===== config.mk =====
export PLATFORM = ihp-sg13g2
export DESIGN_NAME = alu_muldiv
export DESIGN_NICKNAME = d
export VERILOG_FILES = /design/src/rtl/alu_muldiv_pkg.sv /design/src/rtl/alu_muldiv_muldiv_unit.sv /design/src/rtl/alu_muldiv.sv
export SDC_FILE = /design/constraint.sdc
export NUM_CORES = 1
export LEC_CHECK = 0
export ABC_AREA = 1
export BUFFER_PORTS_ARGS = -buffer_cell sg13g2_buf_2
export CORE_MARGIN = 24
export CORE_UTILIZATION = 70
export CTS_CLUSTER_DIAMETER = 50
export DETAILED_ROUTE_END_ITERATION = 16
export PLACE_DENSITY = 0.95
export SYNTH_ARGS = -nofsm -noshare
export SYNTH_HDL_FRONTEND = slang
export SYNTH_HIERARCHICAL = 1
export SYNTH_SLANG_ARGS = --single-unit

===== constraint.sdc =====
create_clock -name clk -period 5.5 [get_ports clk]
set_clock_uncertainty 0.2 [all_clocks]
set_input_delay 0.55 -clock clk [delete_from_list [all_inputs] [get_ports clk]]
set_output_delay 0.55 -clock clk [all_outputs]
set_load 0.005 [all_outputs]

===== src/rtl/alu_muldiv_pkg.sv =====
// Shared opcode values and multiply/divide FSM states for the EX-stage ALU.
package alu_muldiv_pkg;

    localparam logic [4:0] OP_NOP   = 5'h00;
    localparam logic [4:0] OP_ADD   = 5'h01;
    localparam logic [4:0] OP_SUB   = 5'h02;
    localparam logic [4:0] OP_AND   = 5'h03;
    localparam logic [4:0] OP_OR    = 5'h04;
    localparam logic [4:0] OP_NOR   = 5'h05;
    localparam logic [4:0] OP_SLT   = 5'h06;
    localparam logic [4:0] OP_SLL   = 5'h07;
    localparam logic [4:0] OP_SRL   = 5'h08;
    localparam logic [4:0] OP_SRA   = 5'h09;
    localparam logic [4:0] OP_SLTU  = 5'h0A;
    localparam logic [4:0] OP_XOR   = 5'h0B;
    localparam logic [4:0] OP_MULT  = 5'h0C;
    localparam logic [4:0] OP_MULTU = 5'h0D;
    localparam logic [4:0] OP_DIV   = 5'h0E;
    localparam logic [4:0] OP_DIVU  = 5'h0F;
    localparam logic [4:0] OP_MFHI  = 5'h10;
    localparam logic [4:0] OP_MFLO  = 5'h11;
    localparam logic [4:0] OP_ADDU  = 5'h12;
    localparam logic [4:0] OP_SUBU  = 5'h13;

    typedef enum logic [1:0] {
        ST_IDLE = 2'd0,
        ST_MUL  = 2'd1,
        ST_DIV  = 2'd2,
        ST_FIX  = 2'd3
    } md_state_e;

endpackage


===== src/rtl/alu_muldiv_muldiv_unit.sv =====
// Iterative multiply/divide: operands are reduced to magnitudes at start, a shift-add multiplier
// or restoring divider runs WIDTH steps, and one FIX cycle applies signs and writes HI/LO.
module alu_muldiv_muldiv_unit
    import alu_muldiv_pkg::*;
#(
    parameter int unsigned WIDTH = 32
) (
    input  logic             clk,
    input  logic             rst_n,
    input  logic             start,
    input  logic             signed_op,
    input  logic             is_div,
    input  logic [WIDTH-1:0] a,
    input  logic [WIDTH-1:0] b,
    output logic             busy,
    output logic             done,
    output logic [WIDTH-1:0] hi,
    output logic [WIDTH-1:0] lo
);

    localparam int unsigned CntW = $clog2(WIDTH) + 1;

    md_state_e        state_q, state_d;
    logic [CntW-1:0]  cnt_q, cnt_d;
    // acc holds the upper product half / partial remainder; work holds multiplier / quotient
    logic [WIDTH-1:0] acc_q, acc_d, work_q, work_d, opb_q, opb_d, opa_q, opa_d;
    logic [WIDTH-1:0] hi_q, hi_d, lo_q, lo_d;
    logic             div_q, div_d, neg_q, neg_d, rneg_q, rneg_d, bz_q, bz_d;

    logic             sa, sb;
    logic [WIDTH:0]   add_sum, mul_sel, rem_sh;
    logic [WIDTH+1:0] rem_diff;
    logic [2*WIDTH-1:0] prod, prod_fix;

    assign busy = (state_q != ST_IDLE);
    assign done = (state_q == ST_FIX);
    assign hi   = hi_q;
    assign lo   = lo_q;

    // Next-state: operand capture, one iteration step per cycle, sign fix on completion
    always_comb begin
        state_d = state_q;
        cnt_d   = cnt_q;
        acc_d   = acc_q;
        work_d  = work_q;
        opb_d   = opb_q;
        opa_d   = opa_q;
        hi_d    = hi_q;
        lo_d    = lo_q;
        div_d   = div_q;
        neg_d   = neg_q;
        rneg_d  = rneg_q;
        bz_d    = bz_q;

        sa       = signed_op & a[WIDTH-1];
        sb       = signed_op & b[WIDTH-1];
        add_sum  = {1'b0, acc_q} + {1'b0, opb_q};
        mul_sel  = work_q[0] ? add_sum : {1'b0, acc_q};
        rem_sh   = {acc_q, work_q[WIDTH-1]};
        // Extra top bit acts as the borrow flag of the trial subtraction
        rem_diff = {1'b0, rem_sh} - {2'b00, opb_q};
        prod     = {acc_q, work_q};
        prod_fix = neg_q ? -prod : prod;

        unique case (state_q)
            ST_IDLE: begin
                if (start) begin
                    state_d = is_div ? ST_DIV : ST_MUL;
                    cnt_d   = '0;
                    acc_d   = '0;
                    work_d  = sa ? -a : a;
                    opb_d   = sb ? -b : b;
                    opa_d   = a;
                    div_d   = is_div;
                    neg_d   = sa ^ sb;
                    rneg_d  = sa;
                    bz_d    = (b == '0);
                end
            end
            ST_MUL: begin
                acc_d  = mul_sel[WIDTH:1];
                work_d = {mul_sel[0], work_q[WIDTH-1:1]};
                cnt_d  = cnt_q + CntW'(1);
                if (cnt_q == CntW'(WIDTH - 1)) state_d = ST_FIX;
            end
            ST_DIV: begin
                if (!rem_diff[WIDTH+1]) begin
                    acc_d  = rem_diff[WIDTH-1:0];
                    work_d = {work_q[WIDTH-2:0], 1'b1};
                end else begin
                    acc_d  = rem_sh[WIDTH-1:0];
                    work_d = {work_q[WIDTH-2:0], 1'b0};
                end
                cnt_d = cnt_q + CntW'(1);
                if (cnt_q == CntW'(WIDTH - 1)) state_d = ST_FIX;
            end
            ST_FIX: begin
                state_d = ST_IDLE;
                if (!div_q) begin
                    hi_d = prod_fix[2*WIDTH-1:WIDTH];
                    lo_d = prod_fix[WIDTH-1:0];
                end else if (bz_q) begin
                    // Divide by zero: fixed pattern, dividend passed through
                    lo_d = '1;
                    hi_d = opa_q;
                end else begin
                    lo_d = neg_q ? -work_q : work_q;
                    hi_d = rneg_q ? -acc_q : acc_q;
                end
            end
            default: state_d = ST_IDLE;
        endcase
    end

    // State registers with synchronous active-low reset; reset aborts any operation in flight
    always_ff @(posedge clk) begin
        if (!rst_n) begin
            state_q <= ST_IDLE;
            cnt_q   <= '0;
            acc_q   <= '0;
            work_q  <= '0;
            opb_q   <= '0;
            opa_q   <= '0;
            hi_q    <= '0;
            lo_q    <= '0;
            div_q   <= 1'b0;
            neg_q   <= 1'b0;
            rneg_q  <= 1'b0;
            bz_q    <= 1'b0;
        end else begin
            state_q <= state_d;
            cnt_q   <= cnt_d;
            acc_q   <= acc_d;
            work_q  <= work_d;
            opb_q   <= opb_d;
            opa_q   <= opa_d;
            hi_q    <= hi_d;
            lo_q    <= lo_d;
            div_q   <= div_d;
            neg_q   <= neg_d;
            rneg_q  <= rneg_d;
            bz_q    <= bz_d;
        end
    end

endmodule


===== src/rtl/alu_muldiv.sv =====
// Registered EX-stage ALU with valid/ready issue and an iterative multiply/divide unit.
module alu_muldiv
    import alu_muldiv_pkg::*;
#(
    parameter int unsigned WIDTH   = 32,
    parameter int unsigned SHAMT_W = 5,
    parameter int unsigned CTRL_W  = 5
) (
    input  logic               clk,
    input  logic               rst_n,
    input  logic               in_valid,
    output logic               in_ready,
    input  logic [CTRL_W-1:0]  alu_ctrl,
    input  logic [WIDTH-1:0]   a,
    input  logic [WIDTH-1:0]   b,
    input  logic [SHAMT_W-1:0] shamt,
    output logic               out_valid,
    output logic [WIDTH-1:0]   result,
    output logic               zero,
    output logic               ovf
);

    logic             busy, md_done, accept, is_md;
    logic [WIDTH-1:0] hi, lo, sum, dif, op_res;
    logic             op_ovf;
    logic [WIDTH-1:0] result_q, result_d;
    logic             zero_q, zero_d, ovf_q, ovf_d, out_valid_q, out_valid_d;

    assign in_ready  = ~busy;
    assign accept    = in_valid & ~busy;
    assign out_valid = out_valid_q;
    assign result    = result_q;
    assign zero      = zero_q;
    assign ovf       = ovf_q;

    alu_muldiv_muldiv_unit #(
        .WIDTH(WIDTH)
    ) u_muldiv (
        .clk      (clk),
        .rst_n    (rst_n),
        .start    (accept & is_md),
        .signed_op((alu_ctrl == OP_MULT) || (alu_ctrl == OP_DIV)),
        .is_div   ((alu_ctrl == OP_DIV) || (alu_ctrl == OP_DIVU)),
        .a        (a),
        .b        (b),
        .busy     (busy),
        .done     (md_done),
        .hi       (hi),
        .lo       (lo)
    );

    // Combinational single-cycle operation mux
    always_comb begin
        sum    = a + b;
        dif    = a - b;
        op_res = '0;
        op_ovf = 1'b0;
        is_md  = 1'b0;
        case (alu_ctrl)
            OP_ADD: begin
                op_res = sum;
                op_ovf = (a[WIDTH-1] == b[WIDTH-1]) && (sum[WIDTH-1] != a[WIDTH-1]);
            end
            OP_SUB: begin
                op_res = dif;
                op_ovf = (a[WIDTH-1] != b[WIDTH-1]) && (dif[WIDTH-1] != a[WIDTH-1]);
            end
            OP_ADDU:  op_res = sum;
            OP_SUBU:  op_res = dif;
            OP_AND:   op_res = a & b;
            OP_OR:    op_res = a | b;
            OP_NOR:   op_res = ~(a | b);
            OP_XOR:   op_res = a ^ b;
            // Relational compare rather than sign of a-b, so overflow cannot corrupt it
            OP_SLT:   op_res = {{(WIDTH-1){1'b0}}, ($signed(a) < $signed(b))};
            OP_SLTU:  op_res = {{(WIDTH-1){1'b0}}, (a < b)};
            OP_SLL:   op_res = b << shamt;
            OP_SRL:   op_res = b >> shamt;
            OP_SRA:   op_res = $signed(b) >>> shamt;
            OP_MFHI:  op_res = hi;
            OP_MFLO:  op_res = lo;
            OP_MULT, OP_MULTU, OP_DIV, OP_DIVU: is_md = 1'b1;
            default:  op_res = '0;
        endcase
    end

    // Output register next-state: single-cycle result on accept, fixed pattern on mul/div done
    always_comb begin
        result_d    = result_q;
        zero_d      = zero_q;
        ovf_d       = ovf_q;
        out_valid_d = 1'b0;
        if (md_done) begin
            result_d    = '0;
            zero_d      = 1'b1;
            ovf_d       = 1'b0;
            out_valid_d = 1'b1;
        end else if (accept && !is_md) begin
            result_d    = op_res;
            zero_d      = (op_res == '0);
            ovf_d       = op_ovf;
            out_valid_d = 1'b1;
        end
    end

    // Output registers with synchronous active-low reset
    always_ff @(posedge clk) begin
        if (!rst_n) begin
            result_q    <= '0;
            zero_q      <= 1'b0;
            ovf_q       <= 1'b0;
            out_valid_q <= 1'b0;
        end else begin
            result_q    <= result_d;
            zero_q      <= zero_d;
            ovf_q       <= ovf_d;
            out_valid_q <= out_valid_d;
        end
    end

endmodule


===== ihp-sg13g2_excerpts/config.mk =====
# Some lines of ihp-sg13g2/config.mk
# A value set with ?= is a default, which the design's own settings replace.
export DONT_USE_CELLS += \
sg13g2_lgcp_1 \
sg13g2_sighold \
sg13g2_slgcp_1 \
sg13g2_dfrbp_2
export CORE_MARGIN ?= 17.5
export PLACE_DENSITY ?= 0.65
export MIN_ROUTING_LAYER    ?= Metal2
export MAX_ROUTING_LAYER    ?= Metal5

===== ihp-sg13g2_excerpts/tech.lef =====
# Some lines of ihp-sg13g2/lef/sg13g2_tech.lef
LAYER Metal1
  TYPE ROUTING ;
  DIRECTION HORIZONTAL ;
  PITCH 0.42 ;
  WIDTH 0.16 ;
END Metal1
LAYER Metal2
  TYPE ROUTING ;
  DIRECTION VERTICAL ;
  PITCH 0.48 ;
  WIDTH 0.20 ;
END Metal2
LAYER Metal3
  TYPE ROUTING ;
  DIRECTION HORIZONTAL ;
  PITCH 0.42 ;
  WIDTH 0.20 ;
END Metal3
LAYER Metal4
  TYPE ROUTING ;
  DIRECTION VERTICAL ;
  PITCH 0.48 ;
  WIDTH 0.20 ;
END Metal4
LAYER Metal5
  TYPE ROUTING ;
  DIRECTION HORIZONTAL ;
  PITCH 0.42 ;
  WIDTH 0.20 ;
END Metal5
# Some lines of ihp-sg13g2/lef/sg13g2_stdcell.lef
SITE CoreSite
  CLASS CORE ;
  SIZE 0.48 BY 3.78 ;
END CoreSite

===== ihp-sg13g2_excerpts/setRC.tcl =====
# Some lines of ihp-sg13g2/setRC.tcl
# Resistance in kohm and capacitance in pF, per um of wire. Final timing uses extracted values instead.
set_layer_rc -layer Metal2 -resistance 2.53519E-03 -capacitance 1.69121E-04
set_layer_rc -layer Metal3 -resistance 1.54329E-03 -capacitance 1.82832E-04
set_layer_rc -layer Metal4 -resistance 6.31424E-04 -capacitance 1.66454E-04
set_layer_rc -layer Metal5 -resistance 6.84051E-04 -capacitance 8.57431E-05
set_wire_rc -signal -resistance 2.07259E-03 -capacitance 1.73072E-04
set_wire_rc -clock -resistance 2.48603E-03 -capacitance 1.44812E-04

===== ihp-sg13g2_excerpts/cells.lib =====
/* An excerpt, not the whole library; the values are those that the flow read. Cells: for some kinds
   of gate, the type with the most instances after synthesis of the first run. Some cells of the
   worst setup path after synthesis of the first run are included. Some of that path's arcs have
   their delay table, in full. Of an arc's conditions, only those that set its delay on the path are
   kept. Other cells, attributes and tables are omitted. */
/* ihp-sg13g2/lib/sg13g2_stdcell_typ_1p20V_25C.lib */
library (sg13g2_stdcell_typ_1p20V_25C) {
  delay_model : table_lookup;
  capacitive_load_unit (1,pf);
  leakage_power_unit : "1pW";
  time_unit : "1ns";
  voltage_unit : "1V";
  nom_temperature : 25;
  nom_voltage : 1.2;
  operating_conditions (sg13g2_stdcell_typ_1p20V_25C) {
    process : 1;
    temperature : 25;
    voltage : 1.2;
  }
  lu_table_template (TIMING_DELAY_7x7ds1) {
    variable_1 : input_net_transition;
    variable_2 : total_output_net_capacitance;
  }
  cell (sg13g2_a21oi_1) {
    area : 9.072;
    cell_leakage_power : 114.477;
    pin (Y) {
      direction : "output";
      function : "!((A1*A2)+B1)";
      max_capacitance : 0.3;
    }
    pin (A1) {
      direction : "input";
      capacitance : 0.00301392;
      rise_capacitance : 0.00298592;
      fall_capacitance : 0.00304192;
    }
    pin (A2) {
      direction : "input";
      capacitance : 0.00304949;
      rise_capacitance : 0.00309582;
      fall_capacitance : 0.00300316;
    }
    pin (B1) {
      direction : "input";
      capacitance : 0.00287829;
      rise_capacitance : 0.0029488;
      fall_capacitance : 0.00280779;
    }
  }
  cell (sg13g2_a221oi_1) {
    area : 14.5152;
    pin (Y) {
      direction : "output";
      function : "!((A1*A2)+(B1*B2)+C1)";
      max_capacitance : 0.3;
      timing () {
        related_pin : "B1";
        timing_sense : negative_unate;
        timing_type : combinational;
        when : "(A1 * !A2 * B2 * !C1)";
        cell_rise (TIMING_DELAY_7x7ds1) {
          index_1 ("0.0186, 0.0966, 0.174, 0.3294, 0.6408, 1.263, 2.5074");
          index_2 ("0.001, 0.0234, 0.039, 0.0648, 0.108, 0.18, 0.3");
          values ( \
            "0.0954356, 0.296232, 0.433787, 0.660945, 1.04095, 1.67418, 2.72955", \
            "0.122105, 0.32595, 0.464102, 0.691878, 1.0722, 1.70558, 2.76193", \
            "0.141586, 0.351917, 0.490416, 0.718543, 1.0994, 1.73289, 2.78956", \
            "0.169938, 0.40228, 0.54362, 0.772564, 1.15366, 1.78748, 2.84372", \
            "0.207464, 0.48954, 0.64349, 0.881386, 1.26593, 1.90095, 2.95675", \
            "0.254606, 0.618826, 0.801697, 1.06937, 1.4767, 2.12261, 3.17955", \
            "0.323366, 0.80188, 1.03714, 1.36095, 1.83484, 2.5348, 3.6255" \
          );
        }
      }
    }
    pin (A1) {
      direction : "input";
      capacitance : 0.00296655;
      rise_capacitance : 0.00294125;
      fall_capacitance : 0.00299185;
    }
    pin (A2) {
      direction : "input";
      capacitance : 0.00300247;
      rise_capacitance : 0.00305076;
      fall_capacitance : 0.00295419;
    }
    pin (B1) {
      direction : "input";
      capacitance : 0.00292453;
      rise_capacitance : 0.00291621;
      fall_capacitance : 0.00293285;
    }
    pin (B2) {
      direction : "input";
      capacitance : 0.00302059;
      rise_capacitance : 0.00308525;
      fall_capacitance : 0.00295594;
    }
    pin (C1) {
      direction : "input";
      capacitance : 0.0028559;
      rise_capacitance : 0.00293337;
      fall_capacitance : 0.00277843;
    }
  }
  cell (sg13g2_buf_8) {
    area : 23.5872;
    pin (X) {
      direction : "output";
      function : "A";
      max_capacitance : 2.4;
      timing () {
        related_pin : "A";
        timing_sense : positive_unate;
        timing_type : combinational;
        cell_fall (TIMING_DELAY_7x7ds1) {
          index_1 ("0.0186, 0.0966, 0.174, 0.3294, 0.6408, 1.263, 2.5074");
          index_2 ("0.001, 0.1872, 0.312, 0.5184, 0.864, 1.44, 2.4");
          values ( \
            "0.0630408, 0.128584, 0.164302, 0.222447, 0.319423, 0.480942, 0.749679", \
            "0.100198, 0.166951, 0.202729, 0.260967, 0.357986, 0.519298, 0.787991", \
            "0.124937, 0.193854, 0.229647, 0.287936, 0.384826, 0.546217, 0.814808", \
            "0.160674, 0.234479, 0.270332, 0.328381, 0.425315, 0.58644, 0.855168", \
            "0.209615, 0.292884, 0.329405, 0.386781, 0.483137, 0.643491, 0.912004", \
            "0.270826, 0.368124, 0.405768, 0.465241, 0.5607, 0.720198, 0.98756", \
            "0.347584, 0.465706, 0.509064, 0.569767, 0.666411, 0.82741, 1.09411" \
          );
        }
      }
    }
    pin (A) {
      direction : "input";
      capacitance : 0.00856578;
      rise_capacitance : 0.00870885;
      fall_capacitance : 0.00842272;
    }
  }
  cell (sg13g2_inv_1) {
    area : 5.4432;
    cell_leakage_power : 63.0032;
    pin (Y) {
      direction : "output";
      function : "!(A)";
      max_capacitance : 0.3;
    }
    pin (A) {
      direction : "input";
      capacitance : 0.00286745;
      rise_capacitance : 0.0029192;
      fall_capacitance : 0.00281571;
    }
  }
  cell (sg13g2_nand2_1) {
    area : 7.2576;
    cell_leakage_power : 81.2456;
    pin (Y) {
      direction : "output";
      function : "!(A*B)";
      max_capacitance : 0.3;
    }
    pin (A) {
      direction : "input";
      capacitance : 0.00288593;
      rise_capacitance : 0.00292764;
      fall_capacitance : 0.00284422;
    }
    pin (B) {
      direction : "input";
      capacitance : 0.00297812;
      rise_capacitance : 0.00309603;
      fall_capacitance : 0.0028602;
    }
  }
  cell (sg13g2_nor2_1) {
    area : 7.2576;
    cell_leakage_power : 82.9235;
    pin (Y) {
      direction : "output";
      function : "!(A+B)";
      max_capacitance : 0.3;
    }
    pin (A) {
      direction : "input";
      capacitance : 0.00304068;
      rise_capacitance : 0.00301218;
      fall_capacitance : 0.00306918;
    }
    pin (B) {
      direction : "input";
      capacitance : 0.00291906;
      rise_capacitance : 0.00299277;
      fall_capacitance : 0.00284534;
    }
  }
}

# Word-level counts from Yosys, hierarchy flattened

Index checks and enable logic that the tools add are counted.

Bits in registers: 239
Output and inout port bits: 36
Word-level logic and storage cells: 122

Shift operators: 3
Order comparisons: 2
Add/sub/neg operators: 10
Bitwise logic cells: 11
Multiplexer cells: 29
Equal/unequal tests: 29
Reductions and logical operators: 22

Operators with widths:

| operator           | count |
|---|---|
| $pmux 32 s13       | 1 |
| $mux 32            | 11 |
| $pmux 32 s3        | 2 |
| $neg 32->32        | 4 |
| $logic_not 32->1   | 2 |
| $lt 32x32->1       | 2 |
| $mux 64            | 1 |
| $neg 64->64        | 1 |
| $eq 5x4->1 const B | 8 |
| $sub 33x32->34     | 1 |
| $add 32x32->33     | 1 |
| $mux 33            | 1 |
| $add 32x32->32     | 1 |
| $and 32x32->32     | 1 |
| $not 32->32        | 1 |
| $or 32x32->32      | 1 |
| $shl 32x5->32      | 1 |
| $shr 32x5->32      | 1 |
| $sshr 32x5->32     | 1 |
| $sub 32x32->32     | 1 |
| $xor 32x32->32     | 1 |
| $eq 5x3->1 const B | 4 |
| $eq 5x5->1 const B | 4 |
| $pmux 6 s2         | 1 |
| other kinds (26)   | 53 |

# Depth between registers and ports, before layout

Gate-level depths: netlist of the first run.

Depth after elaboration: 7
Depth in mapped cells: 41
Gate-level depth less buffers: 39

# Hierarchy

The synthesis of the first run kept the hierarchy.

Modules (own cells, without submodules):

| module                 | cells each | times used | area an instance (um^2) | sequential area each (um^2) |
|---|---|---|---|---|
| alu_muldiv_muldiv_unit | 2343       | 1          | 29995.5                 | 9993.7 |
| alu_muldiv             | 1931       | 1          | 17941.7                 | 1714.6 |

# Worst setup path before layout of the first run

No wires, ideal clock.

Path type: input-to-reg
Start: input a[0]
End: register u_muldiv.work_q[30]
Path buffers: 2
Arrival: 3061 ps
Stages on the path: 35
Slack: 2100 ps
Cell sequence: buf_8 -> nor2_2 -> nand3_1 -> nor2_1 -> inv_1 -> nor2_2 -> inv_1 -> nor2_2 -> nand2_1 -> or2_1 -> nor2_2 -> inv_2 -> nor3_2 -> nand2_1 -> nor3_2 -> inv_2 -> nor3_2 -> nand2_2 -> or2_1 -> buf_4 -> nor2_2 -> inv_1 -> nor2_2 -> inv_2 -> nor3_2 -> nand2b_2 -> nor2_2 -> inv_1 -> nor3_2 -> nand3b_1 -> nand2b_1 -> nand2_1 -> xnor2_1 -> nand2_1 -> a221oi_1

Word-level cells in the longest chain between the ends: 4

RTL lines:

| what                 | line                          | RTL |
|---|---|---|
| from (decl)          | alu_muldiv.sv:14              | `input logic [WIDTH-1:0] a,` |
| $neg 32->32          | alu_muldiv_muldiv_unit.sv:71  | `work_d = sa ? -a : a;` |
| $mux 32              | alu_muldiv_muldiv_unit.sv:71  |  |
| $mux 32              | alu_muldiv_muldiv_unit.sv:67  | `if (start) begin` |
| $pmux 32 s3          | alu_muldiv_muldiv_unit.sv:65  | `unique case (state_q)` |
| to (signal assigned) | alu_muldiv_muldiv_unit.sv:134 | `work_q <= work_d;` |
| to (decl)            | alu_muldiv_muldiv_unit.sv:26  | `logic [WIDTH-1:0] acc_q, acc_d, work_q, work_d, opb_q, opb_d, opa_q, opa_d;` |

Every way passes these cells. The select of a mux whose other input is x is not followed.
A chain may end at the register's enable or synchronous reset.

# Worst setup path after layout of the first run

Start: register u_muldiv.acc_q[2]
End: register u_muldiv.acc_q[15]

Word-level cells in the longest chain between the ends: 3
Elaborated cells on any way between the ends: 5
Classes of those cells: add/sub (2); mux (3)

RTL lines:

| what                                                    | line                                                       | RTL |
|---|---|---|
| from (decl)                                             | alu_muldiv_muldiv_unit.sv:26                               |  |
| from (signal assigned)                                  | alu_muldiv_muldiv_unit.sv:120                              | `acc_q <= '0;` |
| from (signal assigned)                                  | alu_muldiv_muldiv_unit.sv:133                              | `acc_q <= acc_d;` |
| $sub 33x32->34 / $add 32x32->33 (equally long branches) | alu_muldiv_muldiv_unit.sv:61, alu_muldiv_muldiv_unit.sv:57 |  |
| $mux 32 / $mux 33 (equally long branches)               | alu_muldiv_muldiv_unit.sv:87, alu_muldiv_muldiv_unit.sv:58 |  |
| $pmux 32 s3 *                                           | alu_muldiv_muldiv_unit.sv:65                               |  |

Mark *: on every way between the ends. The rest lies on a longest branch, timed or not.

# Use of the excerpt's cells after synthesis of the first run

Instances and area:

| cell type                     | count | area of all instances (um^2) |
|---|---|---|
| nand2_1                       | 694   | 5036.8 |
| a21oi_1                       | 538   | 4880.7 |
| inv_1                         | 425   | 2313.4 |
| nor2_1                        | 402   | 2917.6 |
| a221oi_1                      | 95    | 1378.9 |
| buf_8                         | 48    | 1132.2 |
| types not in the excerpt (34) | 2072  | 30277.6 |
| all cells                     | 4274  | 47937.2 |

# Slew, load and delay along the worst setup path after synthesis of the first run

No wires, ideal clock.

Path type: input-to-reg
Input arrival: 0.5500 ns

Arc by arc:

| cell type         | timing arc | edge in and out | input transition (ns) | load (pF) | arc delay (ns) | output arrival (ns) |
|---|---|---|---|---|---|---|
| buf_8             | A->X       | fall->fall      | 0.0000                | 0.0176    | 0.0600         | 0.6100 |
| nor2_2            | A->Y       | fall->rise      | 0.0216                | 0.0117    | 0.0723         | 0.6823 |
| nand3_1           | A->Y       | rise->fall      | 0.0666                | 0.0057    | 0.0896         | 0.7719 |
| nor2_1            | B->Y       | fall->rise      | 0.0783                | 0.0059    | 0.0841         | 0.8560 |
| inv_1             | A->Y       | rise->fall      | 0.0772                | 0.0055    | 0.0490         | 0.9050 |
| nor2_2            | B->Y       | fall->rise      | 0.0342                | 0.0089    | 0.0601         | 0.9651 |
| inv_1             | A->Y       | rise->fall      | 0.0569                | 0.0055    | 0.0425         | 1.0076 |
| nor2_2            | B->Y       | fall->rise      | 0.0304                | 0.0087    | 0.0584         | 1.0660 |
| nand2_1           | A->Y       | rise->fall      | 0.0555                | 0.0051    | 0.0597         | 1.1257 |
| or2_1             | B->X       | fall->fall      | 0.0476                | 0.0083    | 0.1191         | 1.2448 |
| nor2_2            | B->Y       | fall->rise      | 0.0437                | 0.0088    | 0.0628         | 1.3076 |
| inv_2             | A->Y       | rise->fall      | 0.0580                | 0.0086    | 0.0372         | 1.3448 |
| [... 11 more ...] | -          | -               | -                     | -         | -              | - |
| inv_2             | A->Y       | rise->fall      | 0.0553                | 0.0086    | 0.0365         | 2.2013 |
| nor3_2            | C->Y       | fall->rise      | 0.0255                | 0.0087    | 0.0833         | 2.2846 |
| nand2b_2          | B->Y       | rise->fall      | 0.0924                | 0.0113    | 0.0747         | 2.3593 |
| nor2_2            | B->Y       | fall->rise      | 0.0583                | 0.0059    | 0.0580         | 2.4173 |
| inv_1             | A->Y       | rise->fall      | 0.0494                | 0.0082    | 0.0479         | 2.4652 |
| nor3_2            | C->Y       | fall->rise      | 0.0370                | 0.0061    | 0.0749         | 2.5401 |
| nand3b_1          | B->Y       | rise->fall      | 0.0768                | 0.0081    | 0.1200         | 2.6601 |
| nand2b_1          | A_N->Y     | fall->fall      | 0.0976                | 0.0060    | 0.1167         | 2.7768 |
| nand2_1           | A->Y       | fall->rise      | 0.0513                | 0.0051    | 0.0449         | 2.8217 |
| xnor2_1           | B->Y       | rise->rise      | 0.0416                | 0.0029    | 0.0834         | 2.9051 |
| nand2_1           | A->Y       | rise->fall      | 0.0591                | 0.0029    | 0.0509         | 2.9560 |
| a221oi_1          | B1->Y      | fall->rise      | 0.0370                | 0.0014    | 0.1054         | 3.0614 |

Arrival: 3.0614 ns
Data required time: 5.1613 ns
Slack: 2.0999 ns

==> impl_metrics.yaml, run 1 <==
run_status:
  status: "complete, no violations"
cts:
  clock-sinks: 239
  root_buffer: "buf_8"
  cts_tree: "done"
  h-tree-depth: 3
  cts_setup_buffers: 0
  cts_hold_buf: 0
  numCtsBuffers: 53
  cts_resized: 0
  clock_latency_ns: 0.34
  clockBufferDepth: 3
  clk_pin_slew_worst_paths_ns: 0.03
cells_and_area:
  diodes: 0
  drive_gt1_share_pct: 10.23
  regArea_um2: 11710
  nNetsFinal: 4727
  area_growth_syn_to_layout_pct: 8.447
  multi_input_area_um2: 29280
  fill_cells: 2951
setup_path:
  r2r_start: "u_muldiv/acc_q[2]"
  rrSetupSlack_ns: 1.05
  crit_fanout: 8
  rr_endpoint: "u_muldiv/acc_q[15]"
  cp.required_ns: 5.51
  crit_path_frequent_cell: "nand2_2"
  critical-path-max-stage-delay_ns: 0.22
  cp-end-kind: "flop"
  crit_path_start_kind: "flop"
  crit_type: "reg2reg"
  cp_slowest_cell: "buf_1"
  rr_worst_depth: 40
  worstSetupEndpoint: "u_muldiv/acc_q[15]"
  critical_path_arrival_ns: 4.46
  startpoint: "u_muldiv/acc_q[2]"
yosys:
  synth_area_um2: 47940
  synth_seq_area_share_pct: 24.42
  synth_cell_type_count: 40
  netlist_top_cells_area: "dfrbpq_1, nand2_1, a21oi_1"
  synth.ff_latch_count: 239
  syn_area_per_cell_um2: 11.22
  yosysWarnings: 4
  yosys.area.top_type_share_pct: 24.42
  synthCells: 4274
  synth_top_area_cell: "dfrbpq_1"
  ys.flop_type: "dfrbpq_1"
floorplan:
  start_util_pct: 71.30
  io_pins: 113
  die_area_um2: 95910
  rows: 68
  core_area_um2: 67240
  die_y_um: 309.7
  die_x_um: 309.7
  tap_cells: 0
global_route:
  grt_pass1_wl_mm: 216.1
  antenna_found_initial: 0
  overflow: 0
  track_usage_pct: 18.97
  grt_pass1_vias: 30130
  grt_max_degree: 9
flow_run:
  drv_cap: 0
sta:
  drv_slew: 0
  finalSetupTns_ns: 0
  hold_violations: 0
  setup_viol: 0
  slew_headroom_pct: 70.11
  drv_fanout: 0
  period_minus_slack_ns: 4.446
  fin_crit_sh_pct: 80.84
  grt_setup_unrepaired: "no"
  fmax_ghz: 0.2249
  tightest_slew_ns: 0.7494
route:
  route.metal3.wl_mm: 60.46
  routed.top_layer: "Metal5"
  route.final.wire_length_mm: 145.0
  drc_errors: 0
  wl_per_cell_um: 30.98
  dr_wl_metal4_mm: 26.43
  ant_nets: 0
  vias_per_cell: 7.140
  dr.pass1.iters: 7
  drt_iter0_markers: 4719
  vias: 33430
  wl_metal2_mm: 54.58
place:
  place.gp.congestion: 0.6623
  numPortBuffers: 112
  dp_hpwl_mm: 112.1
power:
  p_leak_uw: 1.290
  total_power_uw: 6077
  power_density_nw_per_um2: 116.9
  vdd_drop_max_v: 0.005933
hold_path:
  hold_class: "reg2reg"
## layer usage
metal | GRT usage (%) | vias up
Metal1 | - | 14800
Metal5 | 0.5956 | -
Metal4 | 5.157 | 317
Metal2 | 42.67 | 14720
Metal3 | 29.23 | 3597
## final cells by class
cell class                      instances  share of cell area, %
Clock buffer                           70                  5.479
Clock inverter                         17                 0.2129
Inverter                              494                  5.524
Multi-Input combinational cell       3177                  56.31
Sequential cell                       239                  22.52
Tie cell                              239                  3.336
Timing Repair Buffer                  446                  6.617
## registers in the layout, indices dropped and copies added (netlist names)
register and cells:
result 32, u_muldiv/opb_q 32, u_muldiv/hi 32, u_muldiv/state_q 2, u_muldiv/div_q 1, u_muldiv/cnt_q 6, u_muldiv/acc_q 32, ovf 1
u_muldiv/rneg_q 1, zero 1, u_muldiv/opa_q 32, u_muldiv/bz_q 1, u_muldiv/neg_q 1, out_valid 1, u_muldiv/lo 32, u_muldiv/work_q 32
## how the worst min path moves through the flow
stage | to | start | cells after the start | slack, ns
finish | u_muldiv/cnt_q[4] | u_muldiv/cnt_q[4] | 2 | 0.09
global placement | u_muldiv/cnt_q[4] | u_muldiv/cnt_q[4] | 2 | 0.07
global route | u_muldiv/cnt_q[4] | u_muldiv/cnt_q[4] | 2 | 0.10
CTS | u_muldiv/cnt_q[4] | u_muldiv/cnt_q[4] | 2 | 0.09
detailed placement | u_muldiv/cnt_q[4] | u_muldiv/cnt_q[4] | 2 | 0.09
floorplan | u_muldiv/cnt_q[4] | u_muldiv/cnt_q[4] | 2 | 0.06
## Yosys cell counts, types with 11 or more instances
library cell and number:
nand2_1 694, o21ai_1 395, buf_8 48, buf_2 36
buf_1 243, and2_1 14, nor3_2 11, nor3_1 42
a22oi_1 124, mux2_1 16, nor2_2 41, dfrbpq_1 239
xnor2_1 114, buf_4 24, nand2_2 145, nand2b_2 13
inv_4 13, nand3_1 253, nor2_1 402, buf_16 11
a221oi_1 95, nor2b_1 52, inv_2 55, inv_1 425
a21oi_1 538, xor2_1 24, a21o_1 15, nand3b_1 28
nor4_1 12, nand2b_1 101, nand4_1 27
## placed cells by master (no fill, tap or decap), types with 16 or more instances in the layout
cell      netlist  routed
nand2_1       694     694
a21oi_1       538     538
inv_1         425     436
nor2_1        402     402
o21ai_1       395     395
buf_1         243     334
nand3_1       253     253
dfrbpq_1      239     239
tiehi           2     239
nand2_2       145     145
a22oi_1       124     124
xnor2_1       114     114
buf_2          36     112
nand2b_1      101     101
a221oi_1       95      95
inv_2          55      59
buf_16         11      55
nor2b_1        52      52
nor3_1         42      42
nor2_2         41      41
nand3b_1       28      28
nand4_1        27      27
xor2_1         24      24
mux2_1         16      16
## through the flow
step / std cells / setup slack, ns / util [%] / hold WS [ns] / instance area, um^2
CTS: 4682 / 1.214 / 77.32 / 0.09241 / 51990
global placement: 4595 / 1.566 / 72.92 / 0.07313 / 49030
detailed placement: 4595 / 1.430 / 72.92 / 0.08547 / 49030
floorplan: 4511 / 2.100 / - / 0.06455 / 49660
global route: 4682 / 0.7897 / 77.32 / 0.1020 / 51990
finish: 4682 / 1.054 / 77.32 / 0.08898 / 51990
## where the power goes
group / internal [uW] / total (uW) / switching, uW
registers: 2440 / 2490 / 50.6
logic: 360 / 1200 / 839
clock network: 1650 / 2380 / 729
total: 4460 / 6080 / 1620
## critical path, delay by kind of cell (launching register included)
kind / cells / cell delay, ns
buf+inv: 6 / 0.90
simple gates: 29 / 2.44
flops: 1 / 0.20
compound gates: 5 / 0.59
## kinds of logic after synthesis
logic type	count (synthesis)	share of synthesized area, %
AND/OR/NAND/NOR	1851	32.39
XOR/XNOR	138	4.179
multiplexers	16	0.6056
AO/OA/AOI/OAI	1172	23.89
flip-flops	239	24.42
other	2	0.03028
buffers and inverters	856	14.48
Power figures use the tool's default switching activity.
==> run 2: changes to the inputs <==
--- a/config.mk
+++ b/config.mk
@@ -8,10 +8,10 @@
 export ABC_AREA = 1
 export BUFFER_PORTS_ARGS = -buffer_cell sg13g2_buf_2
 export CORE_MARGIN = 24
-export CORE_UTILIZATION = 70
+export CORE_UTILIZATION = 65
 export CTS_CLUSTER_DIAMETER = 50
 export DETAILED_ROUTE_END_ITERATION = 16
-export PLACE_DENSITY = 0.95
+export PLACE_DENSITY = 0.91
 export SYNTH_ARGS = -nofsm -noshare
 export SYNTH_HDL_FRONTEND = slang
 export SYNTH_HIERARCHICAL = 1
==> constraint.sdc (replaced) <==
create_clock -name clk -period 4.63 [get_ports clk]
set_clock_uncertainty 0.2 [all_clocks]
set_input_delay 0.463 -clock clk [delete_from_list [all_inputs] [get_ports clk]]
set_output_delay 0.463 -clock clk [all_outputs]
set_load 0.005 [all_outputs]
==> run 2 against run 1 <==
Effect of this change:
- clock-buffer cell count did not move
- combinational power rose by 17%
- routed wire length fell by 4.6%
- register-to-register slack got worse by 0.50 ns
- non-clock buffer count rose by 4
- worst hold slack improved by 0.0028 ns
- via count fell by 4.1%
- power rose by 18%
- utilization fell by 5.8 points
- critical path depth fell by 6
- fmax rose by 9.1%
- final area rose by 0.11%
- largest power group unchanged
==> impl_metrics.yaml, run 2 (synthesis gave the netlist of run 1 again) <==
setup_path:
  rr_worst_depth: 34
  crit_fanout: 8
  path_delay_family: "simple AND/OR/NAND/NOR gates"
  crit_buf_inv: 4
  cp_slowest_cell: "dfrbpq_1"
  critical_path_arrival_ns: 4.08
  rrSetupSlack_ns: 0.55
  rr_endpoint: "u_muldiv/hi[25]"
  crit_path_frequent_cell: "nor2_2"
  critical-path-max-stage-delay_ns: 0.28
  cp.required_ns: 4.64
  cp-end-kind: "flop"
  crit_type: "reg2reg"
  crit_path_start_kind: "flop"
  r2r_start: "u_muldiv/work_q[0]"
sta:
  fin_crit_sh_pct: 88.03
  hold_slack_ns: 0.09180
  period_minus_slack_ns: 4.076
  finalSetupTns_ns: 0
  drv_fanout: 0
  hold_violations: 0
  fmax_ghz: 0.2454
  setup_viol: 0
  tightest_slew_ns: 0.5973
  grt_setup_unrepaired: "no"
  drv_slew: 0
  slew_headroom_pct: 76.18
cts:
  root_buffer: "buf_8"
  clockBufferDepth: 3
  clock-sinks: 239
  numCtsBuffers: 51
  cts_resized: 0
  h-tree-depth: 3
  cts_hold_buf: 0
  cts_setup_buffers: 0
  clock_latency_ns: 0.34
  cts_tree: "done"
  clk_pin_slew_worst_paths_ns: 0.03
power:
  p_leak_uw: 1.572
  vdd_drop_max_v: 0.002906
  power_density_nw_per_um2: 138.2
place:
  dp_hpwl_mm: 111.5
  place.gp.congestion: 0.6467
  numPortBuffers: 112
cells_and_area:
  diodes: 0
  final_common_cell: "nand2_1"
  fill_cells: 3654
  area_growth_syn_to_layout_pct: 8.565
  layout_common_cells: "nand2_1, a21oi_1, inv_1, nor2_1, o21ai_1"
  drive_gt1_share_pct: 10.33
  nNetsFinal: 4729
route:
  ant_nets: 0
  dr.pass1.iters: 6
  drc_errors: 0
  vias_per_cell: 6.847
  drt_iter0_markers: 3639
  wl_per_cell_um: 29.54
  vias: 32070
  route.final.wire_length_mm: 138.4
hold_path:
  hold_path_depth: 2
  min_from: "u_muldiv/cnt_q[4]"
  hold_class: "reg2reg"
  holdPathEnd: "u_muldiv/cnt_q[4]"
floorplan:
  io_pins: 113
  die_area_um2: 102100
  start_util_pct: 65.87
  rows: 71
  die_y_um: 319.6
  core_area_um2: 72780
  die_x_um: 319.6
  tap_cells: 0
global_route:
  grt_max_degree: 9
  overflow: 0
  grt_pass1_wl_mm: 206.6
  antenna_found_initial: 0
  grt_pass1_vias: 28980
  track_usage_pct: 17.21
run_status:
  status: "complete, no violations"
flow_run:
  drv_cap: 0
run 2: how the worst max path moves through the flow:
| stage | start | endpoint | slack [ns] | cells after the start |
|---|---|---|---|---|
| 5_1_grt | u_muldiv/acc_q[1] | u_muldiv/acc_q[17] | 0.30 | 38 |
| 2_1_floorplan | a[0] | u_muldiv/work_q[30] | 1.32 | 35 |
| 6_report | u_muldiv/work_q[0] | u_muldiv/hi[25] | 0.55 | 34 |
| 3_3_place_gp | shamt[1] | zero | 0.85 | 33 |
| 3_5_place_dp | b[0] | u_muldiv/opb_q[31] | 0.69 | 37 |
| 4_1_cts | u_muldiv/acc_q[1] | u_muldiv/acc_q[11] | 0.72 | 38 |
run 2: worst reg2reg max path: cells and delay by family, from the launching register on:
kind	cells	stage delay, ns
and+or+nand+nor	26	2.63
buffers and inverters	4	0.50
AOI/OAI and AO/OA	4	0.34
DFF	1	0.28
run 2: report_power, final:
group	internal [uW]	switching (uW)	total, uW
clock network	1980	845	2830
registers	2900	60.0	2960
logic	429	972	1400
total	5310	1880	7190
run 2: per-layer routing:
layer / GRT usage (%) / part of all wire, % / wire, um
Metal5: 0.5010 / 1.9 / 2619
Metal4: 3.467 / 14 / 19770
Metal3: 27.04 / 43 / 59740
Metal2: 39.32 / 41 / 56240
run 2: through the flow:
step | power, uW | cells | setup WS [ns] | area, um^2 | util (%)
final | 7192 | 4684 | 0.5543 | 52050 | 71.51
after global routing | 7378 | 4684 | 0.2979 | 52050 | 71.51
after CTS | 7112 | 4684 | 0.7204 | 52050 | 71.51
after detailed placement | 4305 | 4599 | 0.6898 | 49060 | 67.41
after global placement | 4274 | 4599 | 0.8480 | 49060 | 67.41
after floorplan | 4028 | 4511 | 1.317 | 49660 | -
run 2: layout make-up:
class                      instances  area [um^2]  area share, %
sequential                       239        11710          22.50
clock buffer                      70         2870          5.515
inverter                         494         2872          5.518
timing repair buffer             450         3471          6.669
multi-input combinational       3177        29280          56.25
tie                              239         1735          3.333
clock inverter                    15        114.3         0.2196
==> run 3: changes to the inputs <==
--- a/config.mk
+++ b/config.mk
@@ -5,7 +5,6 @@
 export SDC_FILE = /design/constraint.sdc
 export NUM_CORES = 1
 export LEC_CHECK = 0
-export ABC_AREA = 1
 export BUFFER_PORTS_ARGS = -buffer_cell sg13g2_buf_2
 export CORE_MARGIN = 24
 export CORE_UTILIZATION = 65
==> run 3 against run 2 <==
Effect of this change:
- synthesized cell count rose by 1.9%
- final cell count did not move
- critical path depth fell by 18
- final area rose by 8.5%
- sequential share of layout area fell by 1.8 points
- critical path type unchanged
- critical endpoint is now u_muldiv/hi[5]
==> impl_metrics.yaml, run 3 <==
run_status:
  status: "complete, no violations"
floorplan:
  start_util_pct: 66.02
  die_x_um: 331.9
  tap_cells: 0
  core_area_um2: 79350
  io_pins: 113
  rows: 74
  die_area_um2: 110200
  die_y_um: 331.9
power:
  swShare_pct: 24.55
  vdd_drop_max_v: 0.002904
  pwr-share-comb_pct: 19.8
  p_int_uw: 5203
  power_density_nw_per_um2: 122.1
  p_seq_share_pct: 42.2
  clkPwrFrac_pct: 38.1
  p_sw_uw: 1694
  p_leak_uw: 1.748
setup_path:
  cp-end-kind: "flop"
  path_cells: "nor4_2 -> nand4_1 -> nor4_2 -> and4_1 -> nand4_1 -> nor4_2 -> nand4_1 -> nor4_2 -> nand2b_2 -> buf_1 -> buf_1 -> o21ai_1 -> xor2_1 -> o21ai_1 -> o21ai_1 -> nor2_1"
  rr_endpoint: "u_muldiv/hi[5]"
  worstSetupEndpoint: "u_muldiv/hi[5]"
  rrSetupSlack_ns: 0.82
  crit_type: "reg2reg"
  crit_fanout: 7
  rr_worst_depth: 16
  r2r_start: "u_muldiv/work_q[1]"
  critical_path_arrival_ns: 3.75
  startpoint: "u_muldiv/work_q[1]"
  cp_slowest_cell: "nand4_1"
  crit_path_start_kind: "flop"
  critical-path-max-stage-delay_ns: 0.30
  crit_path_frequent_cell: "nor4_2"
  cp.required_ns: 4.57
place:
  place.gp.congestion: 0.7311
  numPortBuffers: 112
  dp_hpwl_mm: 117.9
  post-place-ws_ns: 0.7036
global_route:
  grt_pass1_wl_mm: 222.2
  antenna_found_initial: 0
  grt_max_degree: 9
  overflow: 0
  grt_pass1_vias: 30740
  track_usage_pct: 16.92
sta:
  finalSetupTns_ns: 0
  timing.final.ws_setup_ns: 0.8233
  tightest_slew_ns: 0.8711
  fin_crit_sh_pct: 82.22
  period_minus_slack_ns: 3.807
  fmax_ghz: 0.2627
  slew_headroom_pct: 65.26
  hold_violations: 0
  drv_slew: 0
  grt_setup_unrepaired: "no"
  setup_viol: 0
  drv_fanout: 0
cts:
  cts_resized: 0
  numCtsBuffers: 49
  cts_setup_buffers: 0
  clock-sinks: 239
  clockBufferDepth: 3
  root_buffer: "buf_16"
  cts_tree: "done"
  h-tree-depth: 3
  clock_latency_ns: 0.28
  clk_pin_slew_worst_paths_ns: 0.02
  cts_hold_buf: 0
hold_path:
  hold_class: "reg2reg"
yosys:
  synth_seq_area_share_pct: 22.35
  ys.flop_type: "dfrbpq_1"
  netlist_top_cells_area: "dfrbpq_1, o21ai_1, nand2_1"
  synth_commonest_cells: "nand2_1, o21ai_1, nor2_1, buf_1, a21oi_1"
  synth_area_um2: 52390
  yosysWarnings: 4
  yosys.area.top_type_share_pct: 22.35
  syn_area_per_cell_um2: 12.03
  synth_top_area_cell: "dfrbpq_1"
  synth.ff_latch_count: 239
  synth_most_common_cell: "nand2_1"
  synth_cell_type_count: 40
  synthCells: 4354
route:
  wl_per_cell_um: 31.72
  drt_iter0_markers: 4225
  route.final.wire_length_mm: 148.6
  ant_nets: 0
  vias_per_cell: 7.338
  vias: 34370
  drc_errors: 0
  dr.pass1.iters: 5
cells_and_area:
  drive_gt1_share_pct: 4.697
  area_growth_syn_to_layout_pct: 7.834
  fill_cells: 3825
  layout_common_cells: "nand2_1, buf_1, o21ai_1, nor2_1, a21oi_1"
  nNetsFinal: 4739
  diodes: 0
  final_common_cell: "nand2_1"
flow_run:
  drv_cap: 0
## run 3: cell types whose count changed after synthesis, moves of 59 or more
cell,previous run,this run
a21oi_1,538,374
buf_1,243,414
inv_1,425,151
mux2_1,16,108
nand2_1,694,507
nand2_2,145,0
nand3_1,253,127
nor3_1,42,127
o21ai_1,395,456
or2_1,2,61
xnor2_1,114,237
xor2_1,24,92
## run 3: worst max-delay path, delay by kind of cell, from the launching register on
kind / cells / cell delay, ns
AND/OR/NAND/NOR: 10 / 2.40
buffers and inverters: 2 / 0.39
AO/OA/AOI/OAI: 3 / 0.34
flip-flops: 1 / 0.24
XOR/XNOR: 1 / 0.09
## run 3: logic make-up after synthesis
| kind of cell | count (synthesis) | share of synthesized area [%] |
|---|---|---|
| multiplexers | 150 | 6.795 |
| flip-flops | 239 | 22.35 |
| AND/OR/NAND/NOR | 1789 | 29.40 |
| buffers and inverters | 716 | 10.73 |
| other | 2 | 0.02771 |
| AO/OA/AOI/OAI | 1129 | 21.58 |
| XOR/XNOR | 329 | 9.116 |
## run 3: cell type report
| type | instances | area, um^2 | share of cell area (%) |
|---|---|---|---|
| multi-input cells | 3397 | 35050 | 62.04 |
| flip-flops and latches | 239 | 11710 | 20.72 |
| repair buffers | 580 | 4418 | 7.820 |
| clock buffers | 61 | 2636 | 4.666 |
| tie cells | 239 | 1735 | 3.070 |
| inverters | 156 | 858.2 | 1.519 |
| clock inverters | 12 | 90.72 | 0.1606 |
## run 3: metal layers
metal	wire, um	vias to the layer above	global-route usage [%]
Metal2	60760	15400	40.84
Metal1	-	15510	-
Metal5	1946	-	0.2241
Metal4	27940	223	5.264
Metal3	57940	3239	23.68
## run 3: through the flow
step	instance area [um^2]	power [uW]	utilization, %	hold WS (ns)	instances
after global placement	53770	4192	67.76	0.08820	4611
after global routing	56500	7074	71.20	0.1198	4684
after detailed placement	53770	4224	67.76	0.09369	4611
after floorplan	54110	3911	-	0.06226	4591
final	56500	6898	71.20	0.09687	4684
after CTS	56500	6834	71.20	0.1009	4684
## run 3: how the worst min path moves through the flow
stage	endpoint	slack (ns)	depth (start not counted)	from
after floorplan	u_muldiv/hi[14]	0.06	2	u_muldiv/hi[14]
final	u_muldiv/opa_q[26]	0.1	2	u_muldiv/opa_q[26]
after detailed placement	u_muldiv/opa_q[4]	0.09	2	u_muldiv/opa_q[4]
after global routing	u_muldiv/opa_q[4]	0.12	2	u_muldiv/opa_q[4]
after CTS	u_muldiv/opa_q[4]	0.10	2	u_muldiv/opa_q[4]
after global placement	u_muldiv/opa_q[31]	0.09	2	u_muldiv/opa_q[31]
## run 3: power by group through the flow
stage	logic (uW)	clock network (uW)	registers (uW)
3_3_place_gp	1270	0	2930
4_1_cts	1310	2620	2910
5_1_grt	1460	2700	2910
2_1_floorplan	1000	0	2910
3_5_place_dp	1300	0	2930
6_report	1360	2630	2910
